**src/rtl/axis_arb_pkg.sv**
```systemverilog
// Shared types and the round-robin search used by the AXIS packet arbiter.
package axis_arb_pkg;

  typedef enum logic {IDLE, LOCK} arb_state_t;

  localparam int RR_MAX_SRC = 16;

  typedef struct packed {
    logic       found;
    logic [3:0] idx;
  } rr_pick_t;

  // Scans ptr+1, ptr+2, ... modulo num_src. Walking from the far end toward
  // ptr+1 lets the nearest requester overwrite the result last.
  function automatic rr_pick_t rr_pick(input logic [RR_MAX_SRC-1:0] req,
                                       input logic [3:0] ptr,
                                       input int num_src);
    rr_pick_t r;
    int       c;
    r.found = 1'b0;
    r.idx   = ptr;
    for (int k = RR_MAX_SRC; k >= 1; k--) begin
      if (k <= num_src) begin
        c = (int'(ptr) + k) % num_src;
        if (req[c[3:0]]) begin
          r.found = 1'b1;
          r.idx   = c[3:0];
        end
      end
    end
    return r;
  endfunction

endpackage

```
**src/rtl/axis_rr_arbiter_core.sv**
```systemverilog
// Round-robin pick over a request vector, with the priority pointer updated
// only when the owner of the shared resource signals completion.
module axis_rr_arbiter_core
  import axis_arb_pkg::*;
#(
  parameter  int NUM_SRC = 4,
  localparam int SRC_W   = $clog2(NUM_SRC)
) (
  input  logic               clk,
  input  logic               rst,
  input  logic [NUM_SRC-1:0] req,
  input  logic               advance,
  input  logic [SRC_W-1:0]   advance_idx,
  output logic [SRC_W-1:0]   winner,
  output logic               found
);

  logic [SRC_W-1:0]      rr_ptr;
  logic [RR_MAX_SRC-1:0] req_ext;
  rr_pick_t              pick;

  always_comb begin
    req_ext = RR_MAX_SRC'(req);
    pick    = rr_pick(req_ext, 4'(rr_ptr), NUM_SRC);
    winner  = SRC_W'(pick.idx);
    found   = pick.found;
  end

  // Reset points at the last source so source 0 wins the first arbitration.
  always_ff @(posedge clk) begin
    if (rst) begin
      rr_ptr <= SRC_W'(NUM_SRC - 1);
    end else if (advance) begin
      rr_ptr <= advance_idx;
    end
  end

endmodule

```
**src/rtl/axis_rr_pkt_arbiter.sv**
```systemverilog
// Packet-level round-robin AXI-Stream arbiter: grants are held from first beat
// through tlast, output goes through one register slice tagged with tid.
module axis_rr_pkt_arbiter
  import axis_arb_pkg::*;
#(
  parameter  int NUM_SRC     = 4,
  parameter  int WIDTH_TDATA = 16,
  parameter  int WIDTH_TUSER = 4,
  localparam int SRC_W       = $clog2(NUM_SRC)
) (
  input  logic                           clk,
  input  logic                           rst,
  input  logic [NUM_SRC-1:0]             axis_s_tvalid,
  input  logic [NUM_SRC*WIDTH_TDATA-1:0] axis_s_tdata,
  input  logic [NUM_SRC*WIDTH_TUSER-1:0] axis_s_tuser,
  input  logic [NUM_SRC-1:0]             axis_s_tlast,
  output logic [NUM_SRC-1:0]             axis_s_tready,
  output logic                           axis_m_tvalid,
  output logic [WIDTH_TDATA-1:0]         axis_m_tdata,
  output logic [WIDTH_TUSER-1:0]         axis_m_tuser,
  output logic [SRC_W-1:0]               axis_m_tid,
  output logic                           axis_m_tlast,
  input  logic                           axis_m_tready,
  output logic                           busy
);

  arb_state_t       state, state_next;
  logic [SRC_W-1:0] lock_sel, lock_sel_next;
  logic [SRC_W-1:0] winner, cur_sel, advance_idx;
  logic             found, grant_ok, out_ready, accept, advance;
  logic             gap, gap_next;
  logic [WIDTH_TDATA-1:0] sel_data;
  logic [WIDTH_TUSER-1:0] sel_user;
  logic                   sel_last;

  axis_rr_arbiter_core #(.NUM_SRC(NUM_SRC)) u_core (
    .clk         (clk),
    .rst         (rst),
    .req         (axis_s_tvalid),
    .advance     (advance),
    .advance_idx (advance_idx),
    .winner      (winner),
    .found       (found)
  );

  // gap blocks arbitration for the single dead cycle after a multi-beat packet.
  always_comb begin
    out_ready = !axis_m_tvalid || axis_m_tready;
    cur_sel   = (state == LOCK) ? lock_sel : winner;
    grant_ok  = (state == LOCK) ? 1'b1 : (found && !gap);
    accept    = out_ready && grant_ok && axis_s_tvalid[cur_sel];
    sel_data  = axis_s_tdata[cur_sel*WIDTH_TDATA +: WIDTH_TDATA];
    sel_user  = axis_s_tuser[cur_sel*WIDTH_TUSER +: WIDTH_TUSER];
    sel_last  = axis_s_tlast[cur_sel];
  end

  for (genvar i = 0; i < NUM_SRC; i++) begin : g_ready
    assign axis_s_tready[i] = out_ready && grant_ok && (cur_sel == SRC_W'(i));
  end

  always_comb begin
    state_next    = state;
    lock_sel_next = lock_sel;
    gap_next      = 1'b0;
    advance       = 1'b0;
    advance_idx   = cur_sel;
    case (state)
      IDLE: begin
        if (accept) begin
          if (sel_last) begin
            advance = 1'b1;
          end else begin
            state_next    = LOCK;
            lock_sel_next = winner;
          end
        end
      end
      LOCK: begin
        if (accept && sel_last) begin
          advance    = 1'b1;
          state_next = IDLE;
          gap_next   = 1'b1;
        end
      end
      default: state_next = IDLE;
    endcase
  end

  always_ff @(posedge clk) begin
    if (rst) begin
      state    <= IDLE;
      lock_sel <= '0;
      gap      <= 1'b0;
    end else begin
      state    <= state_next;
      lock_sel <= lock_sel_next;
      gap      <= gap_next;
    end
  end

  always_ff @(posedge clk) begin
    if (rst) begin
      axis_m_tvalid <= 1'b0;
      axis_m_tdata  <= '0;
      axis_m_tuser  <= '0;
      axis_m_tid    <= '0;
      axis_m_tlast  <= 1'b0;
    end else if (accept) begin
      axis_m_tvalid <= 1'b1;
      axis_m_tdata  <= sel_data;
      axis_m_tuser  <= sel_user;
      axis_m_tid    <= cur_sel;
      axis_m_tlast  <= sel_last;
    end else if (axis_m_tready) begin
      axis_m_tvalid <= 1'b0;
    end
  end

  assign busy = (state == LOCK);

endmodule
```
**config.mk**
```make
export PLATFORM = asap7
export DESIGN_NAME = axis_rr_pkt_arbiter
export DESIGN_NICKNAME = d
export VERILOG_FILES = /design/src/rtl/axis_arb_pkg.sv /design/src/rtl/axis_rr_arbiter_core.sv /design/src/rtl/axis_rr_pkt_arbiter.sv
export SDC_FILE = /design/constraint.sdc
export NUM_CORES = 1
export LEC_CHECK = 0
export BUFFER_PORTS_ARGS = -buffer_cell BUFx2_ASAP7_75t_R
export CORE_ASPECT_RATIO = 1.4
export CORE_UTILIZATION = 50
export CORNER = BC
export CTS_BUF_LIST = BUFx4_ASAP7_75t_R BUFx8_ASAP7_75t_R
export DETAILED_ROUTE_END_ITERATION = 8
export PLACE_DENSITY = 0.8
export SYNTH_ARGS = -nofsm -noshare
export SYNTH_HDL_FRONTEND = slang
export SYNTH_SLANG_ARGS = --single-unit
```
**constraint.sdc**
```tcl
# times in ps, capacitances in fF
create_clock -name clk -period 290 [get_ports clk]
set_input_delay 43.5 -clock clk [delete_from_list [all_inputs] [get_ports clk]]
set_output_delay 43.5 -clock clk [all_outputs]
set_load 2 [all_outputs]
```
==> results.md, run 1 <==
- Number of max-capacitance violations reported: 0
- Clock Power Share: 6.4%
- Share of final-layout standard cells stronger than drive strength 1: 59.8%
- Psw: 791 uW
- Total of cells resized after clock tree synthesis: 0
- Total via count in the routed design: 3476
- Slew at the pin with the worst max-slew slack: 139 ps
- Ordered list of cells on the worst path: NAND2x1 -> AND3x1 -> NOR3x1 -> BUFx3 -> OA211x2 -> BUFx2
- Synthesized area per cell: 0.108 um2
- Post-synthesis register bit count: 30
- Vias in the first global route: 3450
- Number of buffers created by CTS: 5
- Critical path endpoint category: output port
- Wire length of the first global-routing pass: 1490 um
- Total track usage: 10.2%
- Required @ worst endpoint: 247 ps
- Sequential element share of the synthesized area: 23.7%
- Overall power after layout: 1.91 mW
- Leftover overflow at the end of global routing: 0
- Cell with the largest stage delay on the worst path: DFFHQNx1_ASAP7_75t_R
- Area inside the core boundary: 72.3 um2
- Number of nets with antenna violations after detailed routing: 0
- Cell count after placement: 516
- Outcome: complete, no violations
- Clock Latency Late Sink: 41 ps
- Flop pwr share: 19.5%
- Number of vias per cell: 6.63
- Data arrival time of the worst path: 236 ps
- Tcrit/Tclk final: 96.3%
- Number of nets in the layout: 540
- Worst Clk Skew: 2.58 ps
- CTS Hold Bufs: 0
- Cell types occupying the most area after synthesis: OA21x2_ASAP7_75t_R 30%, DFFHQNx1_ASAP7_75t_R 24%, OR3x1_ASAP7_75t_R 9.9%, NOR2x1_ASAP7_75t_R 6.9%, AND3x1_ASAP7_75t_R 5.9%
- Clock-pin slew of the registers on the worst-case setup and hold paths: 16 ps
- # port buffers: 119
- Number of fillers in the final layout: 491
- Pwr Density: 40400 nW/um2
- Fin crit period: 279 ps
- Initial DRC count: 73
- Number of iterations in the first detailed-routing pass: 4
- Share of Yosys cell area claimed by the top area cell type: 29.8%
- Critical Setup Path Class: reg2out
- Mapped Nets: 432
- Clock root buffer: BUFx4_ASAP7_75t_R
- Width of the die: 9.27 um
- Internal portion of total power: 1.12 mW
- Distinct cells, synth: 25
- Leakage Power: 31.0 nW
- Die Ht: 12.2 um
- Count of synthesis-stage warnings from yosys: 1
- DRC violations left: 0
- Largest net degree at the start of global routing: 42
- Top library cells by usage in the layout, fill and taps aside: 119 x BUFx2_ASAP7_75t_R, 108 x OA21x2_ASAP7_75t_R, 42 x OR3x1_ASAP7_75t_R
- Starting density of the core: 51.1%
- Synthesized instance count: 341
- Layout overhead on the synthesized area: 28.3%
- Total wirelength of the detailed-routed design: 949 um
- Number of buffers between clock root and the deepest sink: 2
- CTS tree: built
- Maximum clock frequency: 3580 MHz
- Proportion of power drawn by combinational gates: 74.1%
- Non-filler cells, final: 524
- Number of max-slew violations in the final report: 0
- Wire per inst: 1.81 um
- Number of hold violations in the final report: 0
- Cell area after synthesis: 37.0 um2
- Worst relative slew slack: 56.7%
- Cell type contributing the most total cell area after synthesis: OA21x2_ASAP7_75t_R
- Unrepaired setup endpoints after global routing: no
- Number of rows in the core area: 37
- HPWL after detailed placement: 745 um
- Switching share of power: 41.3%
- CTS HTree Levels: 2
- Worst vdd ir: 0.00834 V
- # setup viols final: 0
- Critical Path Start Type: flop
- Most frequent standard cell in the layout excluding fill and tap cells: BUFx2_ASAP7_75t_R
- Total Neg Setup Slack: 0 ps
- Largest fanout of any net on the critical path: 20
- CTS sink cnt: 30
- Worst min-delay path class: in2reg
- Antenna cell count: 0
- Setup fix buffers added after clock tree synthesis: 0
- Routability cong.: 0.536
- Number of I/O pins: 120
- Crit path largest cell delay: 47 ps
- Area of the die: 113 um2
-- per-layer routing --
| layer | vias to the layer above | global-route usage [%] | wire (um) |
|---|---|---|---|
| M5 | 0 | 5.63 | 86 |
| M2 | 1732 | 18.9 | 307 |
| M3 | 250 | 22.4 | 479 |
| M1 | 1406 | - | - |
| M4 | 88 | 2.65 | 75 |
| M6 | 0 | 0 | 0 |
| M7 | - | 0 | 0 |
-- synthesized netlist by cell type, drive strengths merged --
library cell    n
OA211           8
NOR2           29
AO221           2
DFFHQN         30
AOI21           1
AO21            4
AND4            4
NOR3            1
NAND2           5
AND3           25
INV            33
AO22            1
OR3            42
OR2             4
AOI211          1
OAI21           1
BUF            29
OA31            2
OA21          108
OR4             3
AND2            7
AO222           1
-- registers in the layout, summed over array words and instances (netlist names), 2 cells and up --
signal,cells
lock_sel,2
u_core.rr_ptr,2
axis_m_tdata,16
axis_m_tid,2
axis_m_tuser,4
-- through the flow --
stage	utilization, %	worst slack [ps]	area [um2]	hold slack (ps)
2_1_floorplan	-	61.4	37.0	38.2
3_3_place_gp	64.4	41.1	46.6	48.0
3_5_place_dp	64.4	38.2	46.6	48.9
4_1_cts	65.6	15.0	47.4	11.7
5_1_grt	65.6	6.88	47.4	12.1
6_report	65.6	10.8	47.4	12.9
-- final timing paths --
path                                       from                      endpoint  slack, ps  depth (start not counted)
hold reg to reg       axis_m_tlast$_SDFFE_PP0P_     axis_m_tlast$_SDFFE_PP0P_         49                          2
setup / recovery  u_core.rr_ptr[0]$_SDFFE_PP1P_              axis_s_tready[0]         11                          6
hold / removal                              rst     axis_m_tlast$_SDFFE_PP0P_         13                          2
setup reg to reg                busy$_SDFF_PP0_  axis_m_tdata[8]$_SDFFE_PP0P_         30                          8
-- area by class of cell --
cell class / instances / area (um2) / share of cell area (%)
clock inverter: 1 / 0.0583 / 0.123
inverter: 33 / 1.55 / 3.26
multi-input combinational: 249 / 24.5 / 51.6
clock buffer: 7 / 0.787 / 1.66
timing repair buffer: 130 / 9.64 / 20.3
sequential: 30 / 8.75 / 18.5
tap: 74 / 2.16 / 4.55
-- critical path: cells and delay by family (launching register included) --
family	cells	cell delay (ps)
simple gates	3	70
flops	1	47
buf+inv	2	43
compound gates	1	28
-- power by group through the flow --
stage / registers [mW] / clock network, mW / logic (mW)
after floorplan: 0.365 / 0 / 1.24
after global placement: 0.379 / 0 / 1.40
after detailed placement: 0.380 / 0 / 1.42
after CTS: 0.374 / 0.123 / 1.42
after global routing: 0.378 / 0.129 / 1.47
final: 0.373 / 0.122 / 1.42
-- cells by family (layout without fill, tap and decap cells) --
kind of cell | after synthesis | count (layout) | share of synthesized area (%)
compound gates | 129 | 129 | 37.2
buf+inv | 62 | 171 | 10.1
simple gates | 120 | 120 | 29.0
flops | 30 | 30 | 23.7
No activity file was read; power rests on OpenSTA's default activity.
==> inputs of run 2 (changes only) <==
--- a/config.mk
+++ b/config.mk
@@ -5,13 +5,16 @@
 export SDC_FILE = /design/constraint.sdc
 export NUM_CORES = 1
 export LEC_CHECK = 0
+export ABC_AREA = 1
 export BUFFER_PORTS_ARGS = -buffer_cell BUFx2_ASAP7_75t_R
 export CORE_ASPECT_RATIO = 1.4
-export CORE_UTILIZATION = 50
+export CORE_UTILIZATION = 48
 export CORNER = BC
 export CTS_BUF_LIST = BUFx4_ASAP7_75t_R BUFx8_ASAP7_75t_R
 export DETAILED_ROUTE_END_ITERATION = 8
-export PLACE_DENSITY = 0.8
+export PLACE_DENSITY = 0.79
 export SYNTH_ARGS = -nofsm -noshare
 export SYNTH_HDL_FRONTEND = slang
+export SYNTH_HIERARCHICAL = 1
+export SYNTH_MINIMUM_KEEP_SIZE = 0
 export SYNTH_SLANG_ARGS = --single-unit
==> constraint.sdc (replaced) <==
# times in ps, capacitances in fF
create_clock -name clk -period 230 [get_ports clk]
set_input_delay 34.5 -clock clk [delete_from_list [all_inputs] [get_ports clk]]
set_output_delay 34.5 -clock clk [all_outputs]
set_load 2 [all_outputs]
==> run 2 against run 1 <==
Compared with the run above:
- the run now ends with negative setup slack unresolved
- sequential cell count stayed put
- non-clock buffer count is 53 higher
- via count is 9.4% higher
==> results.md, run 2 <==
- Outcome: finished, violations left
- Violations in the final reports: negative setup slack
- Mapped Nets: 467
- Wire per inst: 1.73 um
- Number of hold violations in the final report: 0
- Ordered list of cells on the worst path: BUFx3 -> NAND2x2 -> OAI21x1 -> NAND2x1 -> NAND2x1 -> AOI21x1 -> XOR2x2 -> AND2x4 -> NOR2x2 -> BUFx6f -> AND3x1 -> BUFx3
- Width of the die: 9.89 um
- # port buffers: 119
- Area inside the core boundary: 84.6 um2
- Worst min-delay path class: in2reg
- Layout overhead on the synthesized area: 40.1%
- Clock Latency Late Sink: 40 ps
- Reg2Reg Launch Point: u_core/rr_ptr[0]$_SDFFE_PP1P_
- Synthesized instance count: 376
- Synthesized area per cell: 0.111 um2
- Leftover overflow at the end of global routing: 0
- Fin crit period: 299 ps
- Vias in the first global route: 3887
- Number of nets with antenna violations after detailed routing: 0
- Cell types occupying the most area after synthesis: DFFHQNx1_ASAP7_75t_R 21%, AND3x1_ASAP7_75t_R 19%, NOR2x1_ASAP7_75t_R 12%, AND3x4_ASAP7_75t_R 6.3%, AOI21x1_ASAP7_75t_R 5.6%
- # setup viols final: 34
- Wire length of the first global-routing pass: 1750 um
- Number of rows in the core area: 40
- Length of routed wiring on M2: 324 um
- Routability cong.: 0.628
- Cell with the largest stage delay on the worst path: DFFHQNx1_ASAP7_75t_R
- Number of I/O pins: 120
- Total via count in the routed design: 3802
- CTS sink cnt: 30
- Crit path largest cell delay: 42 ps
- Largest fanout of any net on the critical path: 4
- Final Worst Setup Slack: -69.3 ps
- Largest net degree at the start of global routing: 29
- CTS HTree Levels: 2
- Starting density of the core: 49.4%
- Number of nets in the layout: 631
- Non-filler cells, final: 620
- Critical Setup Path Class: reg2out
- Count of buffering cells on the critical path with inverters included: 3
- Number of max-slew violations in the final report: 0
- Area of the multi-input gates: 29.0 um2
- Critical path endpoint category: output port
- Count of synthesis-stage warnings from yosys: 33
- Share of flip-flops with an asynchronous set or reset: 0%
- Total area of sequential cells: 8.75 um2
- Required @ worst endpoint: 196 ps
- Largest registers ranked by flip-flop count: axis_m_tdata (16), axis_m_tuser (4)
- Number of fillers in the final layout: 481
- Number of max-capacitance violations reported: 0
- Top library cells by usage in the layout, fill and taps aside: 115 x BUFx2_ASAP7_75t_R, 91 x AND3x1_ASAP7_75t_R, 53 x NOR2x1_ASAP7_75t_R
- Critical Path Start Type: flop
- Setup WS pre-CTS: -56.3 ps
- Maximum clock frequency: 3340 MHz
- Hold Slack: 18.4 ps
- Clock root buffer: BUFx4_ASAP7_75t_R
- Most frequent standard cell in the layout excluding fill and tap cells: BUFx2_ASAP7_75t_R
- Number of vias per cell: 6.13
- Sum of M4 wire segment lengths after detailed routing: 139 um
- Commonest cells in the netlist: 93 x AND3x1_ASAP7_75t_R, 55 x NOR2x1_ASAP7_75t_R, 43 x INVx1_ASAP7_75t_R
- Clock-pin slew of the registers on the worst-case setup and hold paths: 14 ps
- Tcrit/Tclk final: 130%
- Count leader, synth: AND3x1_ASAP7_75t_R
- Number of iterations in the first detailed-routing pass: 4
- Startpoint of the most critical setup path: u_core/rr_ptr[0]$_SDFFE_PP1P_
- Uppermost layer routed: M5
- Worst relative slew slack: 69.7%
- DRC violations left: 0
- Area of the die: 129 um2
- Total track usage: 10.6%
- Family with the most delay on the worst path: simple AND/OR/NAND/NOR gates
- Post-synthesis register bit count: 30
- Data arrival time of the worst path: 265 ps
- Largest register FFs: 16
- Share of Yosys cell area claimed by the top area cell type: 20.9%
- HPWL after detailed placement: 843 um
- Number of buffers created by CTS: 5
- Slew at the pin with the worst max-slew slack: 97.0 ps
- CTS tree: built
- Worst Clk Skew: 1.82 ps
- Initial DRC count: 73
- Post-layout util: 69.3%
- Most frequently used flop master after synthesis: DFFHQNx1_ASAP7_75t_R
- Die Ht: 13.0 um
- Worst hold path startpoint: axis_m_tready
- Share of final-layout standard cells stronger than drive strength 1: 45.0%
- Largest reg by FF count: axis_m_tdata
- Cell area after synthesis: 41.8 um2
- Cell count after placement: 589
- Routed length on M3: 549 um
- Distinct cells, synth: 29
- Number of buffers between clock root and the deepest sink: 2
- Unrepaired setup endpoints after global routing: yes
- Sequential element share of the synthesized area: 20.9%
- Total wirelength of the detailed-routed design: 1070 um
- Cell type contributing the most total cell area after synthesis: DFFHQNx1_ASAP7_75t_R
- Antenna cell count: 0
run 2: cell types whose count changed in the layout (fill, tap and decap cells not counted), moves of 9 or more:
cell                 previous run  this run
NOR2x2_ASAP7_75t_R              0        16
NAND2x1_ASAP7_75t_R             5        14
AND3x4_ASAP7_75t_R              0        15
AND3x1_ASAP7_75t_R             25        91
INVx1_ASAP7_75t_R              32        41
AO21x1_ASAP7_75t_R              4        21
AOI21x1_ASAP7_75t_R             1        20
OAI21x1_ASAP7_75t_R             1        17
BUFx6f_ASAP7_75t_R              0        18
OA21x2_ASAP7_75t_R            108         3
NOR2x1_ASAP7_75t_R             29        53
OR3x1_ASAP7_75t_R              42         0
BUFx3_ASAP7_75t_R              11        48
run 2: worst paths after layout:
path                            slack (ps)  cells past startpoint                         end
worst max-delay path                   -69                     12            axis_s_tready[0]
worst min-delay path                    18                      3  axis_m_tvalid$_SDFFE_PP0P_
worst max register to register         -67                     16             busy$_SDFF_PP0_
worst min register to register          42                      1  axis_m_tid[1]$_SDFFE_PP0P_
run 2: worst min-delay path: stages:
cell and delay [ps]:
BUFx2_ASAP7_75t_R 10, NOR2x1_ASAP7_75t_R 8, OA21x2_ASAP7_75t_R 17
run 2: through the flow:
| step | area, um2 | setup TNS [ps] |
|---|---|---|
| after floorplan | 42.6 | -1691 |
| after global placement | 55.1 | -1442 |
| after detailed placement | 55.1 | -1663 |
| after CTS | 58.3 | -1979 |
| after global routing | 58.6 | -2397 |
| final | 58.6 | -2110 |
run 2: cell families (layout without fill, tap and decap cells):
family | Yosys count | in the layout | share of synthesized area, %
simple gates | 204 | 204 | 49.6
compound gates | 65 | 65 | 16.8
flops | 30 | 30 | 20.9
xor+xnor | 3 | 3 | 1.26
buf+inv | 74 | 238 | 11.4
run 2: layout make-up:
class | instances | share of cell area [%]
clock buffer | 7 | 1.22
timing repair buffer | 183 | 26.6
tap | 80 | 3.98
inverter | 48 | 3.86
multi-input combinational | 272 | 49.4
sequential | 30 | 14.9
run 2: what timing repair did:
action                                  4_1_cts  5_1_grt
endpoints found under the setup margin       34       34
hold buffers                                  0        0
gates cloned                                  4        0
resized for setup                            21        0
setup buffers                                17        3
pin swaps                                    25        4
run 2: metal layers:
metal / GRT usage (%) / vias up
M1: - / 1557
M2: 19.6 / 1895
M3: 22.9 / 279
M4: 5.12 / 71
M5: 3.85 / 0
M6: 0 / 0
M7: 0 / -
Power of run 2 is left out: the tool's default activity adds up to more than one toggle a clock period on the data nets, which glitch-free logic cannot reach.
==> inputs of run 3 (changes only) <==
--- a/config.mk
+++ b/config.mk
@@ -5,14 +5,13 @@
 export SDC_FILE = /design/constraint.sdc
 export NUM_CORES = 1
 export LEC_CHECK = 0
-export ABC_AREA = 1
 export BUFFER_PORTS_ARGS = -buffer_cell BUFx2_ASAP7_75t_R
 export CORE_ASPECT_RATIO = 1.4
-export CORE_UTILIZATION = 48
+export CORE_UTILIZATION = 46
 export CORNER = BC
 export CTS_BUF_LIST = BUFx4_ASAP7_75t_R BUFx8_ASAP7_75t_R
 export DETAILED_ROUTE_END_ITERATION = 8
-export PLACE_DENSITY = 0.79
+export PLACE_DENSITY = 0.78
 export SYNTH_ARGS = -nofsm -noshare
 export SYNTH_HDL_FRONTEND = slang
 export SYNTH_HIERARCHICAL = 1
==> run 3 against run 2 <==
Compared with the run above:
- the flow still finishes with violations (negative setup slack)
- critical path type unchanged
- clock skew grew 0.26 ps
- sequential share of layout area grew 1.4 points
- via count is 10% lower
==> results.md, run 3 <==
- Outcome: finished, violations left
- Violations in the final reports: negative setup slack
- Share of Yosys cell area claimed by the top area cell type: 24.6%
- Synthesized instance count: 299
- Required @ worst endpoint: 196 ps
- Post-synthesis register bit count: 30
- Cell area after synthesis: 35.6 um2
- HPWL after detailed placement: 746 um
- Post-layout util: 70.9%
- CTS HTree Levels: 2
- Total Neg Setup Slack: -1294 ps
- Width of the die: 9.44 um
- Pwr Density: 50000 nW/um2
- Setup WS pre-CTS: -28.1 ps
- # port buffers: 119
- Number of iterations in the first detailed-routing pass: 3
- Number of nets in the layout: 550
- Share of final-layout standard cells stronger than drive strength 1: 56.1%
- Distinct cells, synth: 27
- Area inside the core boundary: 75.9 um2
- DRC violations left: 0
- Starting density of the core: 46.9%
- Fin crit period: 275 ps
- Largest registers ranked by flip-flop count: axis_m_tdata (16), axis_m_tuser (4)
- Number of I/O pins: 120
- Worst Clk Skew: 2.08 ps
- Largest fanout of any net on the critical path: 5
- Maximum clock frequency: 3630 MHz
- Clock-pin slew of the registers on the worst-case setup and hold paths: 16 ps
- Hold Slack: 2.97 ps
- Wire per inst: 1.79 um
- CTS Hold Bufs: 0
- Layout overhead on the synthesized area: 51.1%
- Number of rows in the core area: 38
- Tcrit/Tclk final: 120%
- Number of max-slew violations in the final report: 0
- Number of max-capacitance violations reported: 0
- Top library cells by usage in the layout, fill and taps aside: 115 x BUFx2_ASAP7_75t_R, 50 x AND3x1_ASAP7_75t_R, 46 x AOI21x1_ASAP7_75t_R
- Most frequently used flop master after synthesis: DFFHQNx1_ASAP7_75t_R
- Clock Latency Late Sink: 41 ps
- Largest reg by FF count: axis_m_tdata
- Vias in the first global route: 3478
- Number of buffers created by CTS: 5
- Worst vdd ir: 0.0149 V
- CTS sink cnt: 30
- Total area of sequential cells: 8.76 um2
- Number of buffers between clock root and the deepest sink: 2
- Critical path endpoint category: output port
- Most frequent standard cell in the layout excluding fill and tap cells: BUFx2_ASAP7_75t_R
- Non-filler cells, final: 536
- Number of nets with antenna violations after detailed routing: 0
- Commonest cells in the netlist: 50 x AND3x1_ASAP7_75t_R, 46 x AOI21x1_ASAP7_75t_R, 35 x INVx1_ASAP7_75t_R
- Cell type contributing the most total cell area after synthesis: DFFHQNx1_ASAP7_75t_R
- Wire length of the first global-routing pass: 1550 um
- Total wirelength of the detailed-routed design: 959 um
- Data arrival time of the worst path: 241 ps
- Area of the multi-input gates: 24.4 um2
- # setup viols final: 34
- Critical Path Start Type: flop
- Largest net degree at the start of global routing: 39
- Antenna cell count: 0
- Sum of M4 wire segment lengths after detailed routing: 91 um
- Unrepaired setup endpoints after global routing: yes
- Routability cong.: 0.582
- Placed inst area: 49.4 um2
- Overall power after layout: 2.69 mW
- CTS tree: built
- Count of synthesis-stage warnings from yosys: 33
- Final Worst Setup Slack: -45.4 ps
- Length of routed wiring on M2: 290 um
- Initial DRC count: 44
- Worst relative slew slack: 65.8%
- Largest register FFs: 16
- Sequential element share of the synthesized area: 24.6%
- Cell count after placement: 510
- Total track usage: 10.4%
- Number of hold violations in the final report: 0
- Summed area of non-filler cells in the final layout: 53.8 um2
- Total via count in the routed design: 3405
- Die Ht: 12.4 um
- Critical Setup Path Class: reg2out
- Cell types occupying the most area after synthesis: DFFHQNx1_ASAP7_75t_R 25%, AOI21x1_ASAP7_75t_R 15%, AND3x1_ASAP7_75t_R 12%, AOI211x1_ASAP7_75t_R 12%, OA211x2_ASAP7_75t_R 7.5%
- Share of flip-flops with an asynchronous set or reset: 0%
- Clock root buffer: BUFx4_ASAP7_75t_R
- Routed length on M3: 502 um
- Number of vias per cell: 6.35
- Synthesized area per cell: 0.119 um2
- Leftover overflow at the end of global routing: 0
- Worst min-delay path class: in2reg
- Number of fillers in the final layout: 408
- Mapped Nets: 390
- Area of the die: 117 um2
- Slew at the pin with the worst max-slew slack: 109 ps
- Leakage Power: 33.4 nW
- Count leader, synth: AND3x1_ASAP7_75t_R
==> run 3: final timing paths <==
path                                 start                       endpoint  slack (ps)  depth (start not counted)
max          u_core/rr_ptr[1]$_SDFFE_PP1P_               axis_s_tready[1]         -45                         10
min                                    rst     axis_m_tvalid$_SDFFE_PP0P_           3                          2
max reg2reg  u_core/rr_ptr[1]$_SDFFE_PP1P_  axis_m_tdata[15]$_SDFFE_PP0P_         -43                         12
min reg2reg                busy$_SDFF_PP0_                busy$_SDFF_PP0_          50                          1
==> run 3: worst max-delay path: stages, from the launching register on <==
cell and delay, ps:
DFFHQNx2_ASAP7_75t_R 52, INVx2_ASAP7_75t_R 12, AND2x2_ASAP7_75t_R 15, AO221x2_ASAP7_75t_R 26, INVx2_ASAP7_75t_R 7, AND2x2_ASAP7_75t_R 15, AO21x2_ASAP7_75t_R 20, BUFx6f_ASAP7_75t_R 15
INVx4_ASAP7_75t_R 6, AND3x1_ASAP7_75t_R 17, BUFx3_ASAP7_75t_R 14
==> run 3: logic make-up (layout without fill, tap and decap cells) <==
logic type      after synthesis  count (layout)  synth area share, %
flops                        30              30                 24.6
buf+inv                      61             222                 10.3
compound gates              108             108                 39.8
simple gates                100             100                 25.3
==> run 3: metal layers <==
metal	up-vias	GRT usage (%)	share of wire, %
M7	-	0	0
M6	0	0	0
M5	0	5.45	7.8
M4	73	4.23	9.5
M3	217	22.7	52
M2	1736	18.0	30
M1	1379	-	-
==> run 3: repair_timing <==
item                                    4_1_cts  5_1_grt
endpoints found under the setup margin       34       34
setup buffers                                12        3
pin swaps                                    11        3
gates cloned                                  4        0
gates resized for setup                      42        2
==> run 3: final cells by class <==
class | count | area share [%]
sequential | 30 | 16.3
inverter | 36 | 3.20
multi-input combinational | 208 | 45.4
clock inverter | 2 | 0.271
timing repair buffer | 178 | 29.5
tap | 76 | 4.12
clock buffer | 6 | 1.27
==> run 3: report_power, final <==
part	internal, mW	total, mW	switching [mW]
clock network	0.0755	0.153	0.0770
logic	1.07	2.07	1.00
registers	0.370	0.470	0.0998
total	1.51	2.69	1.18
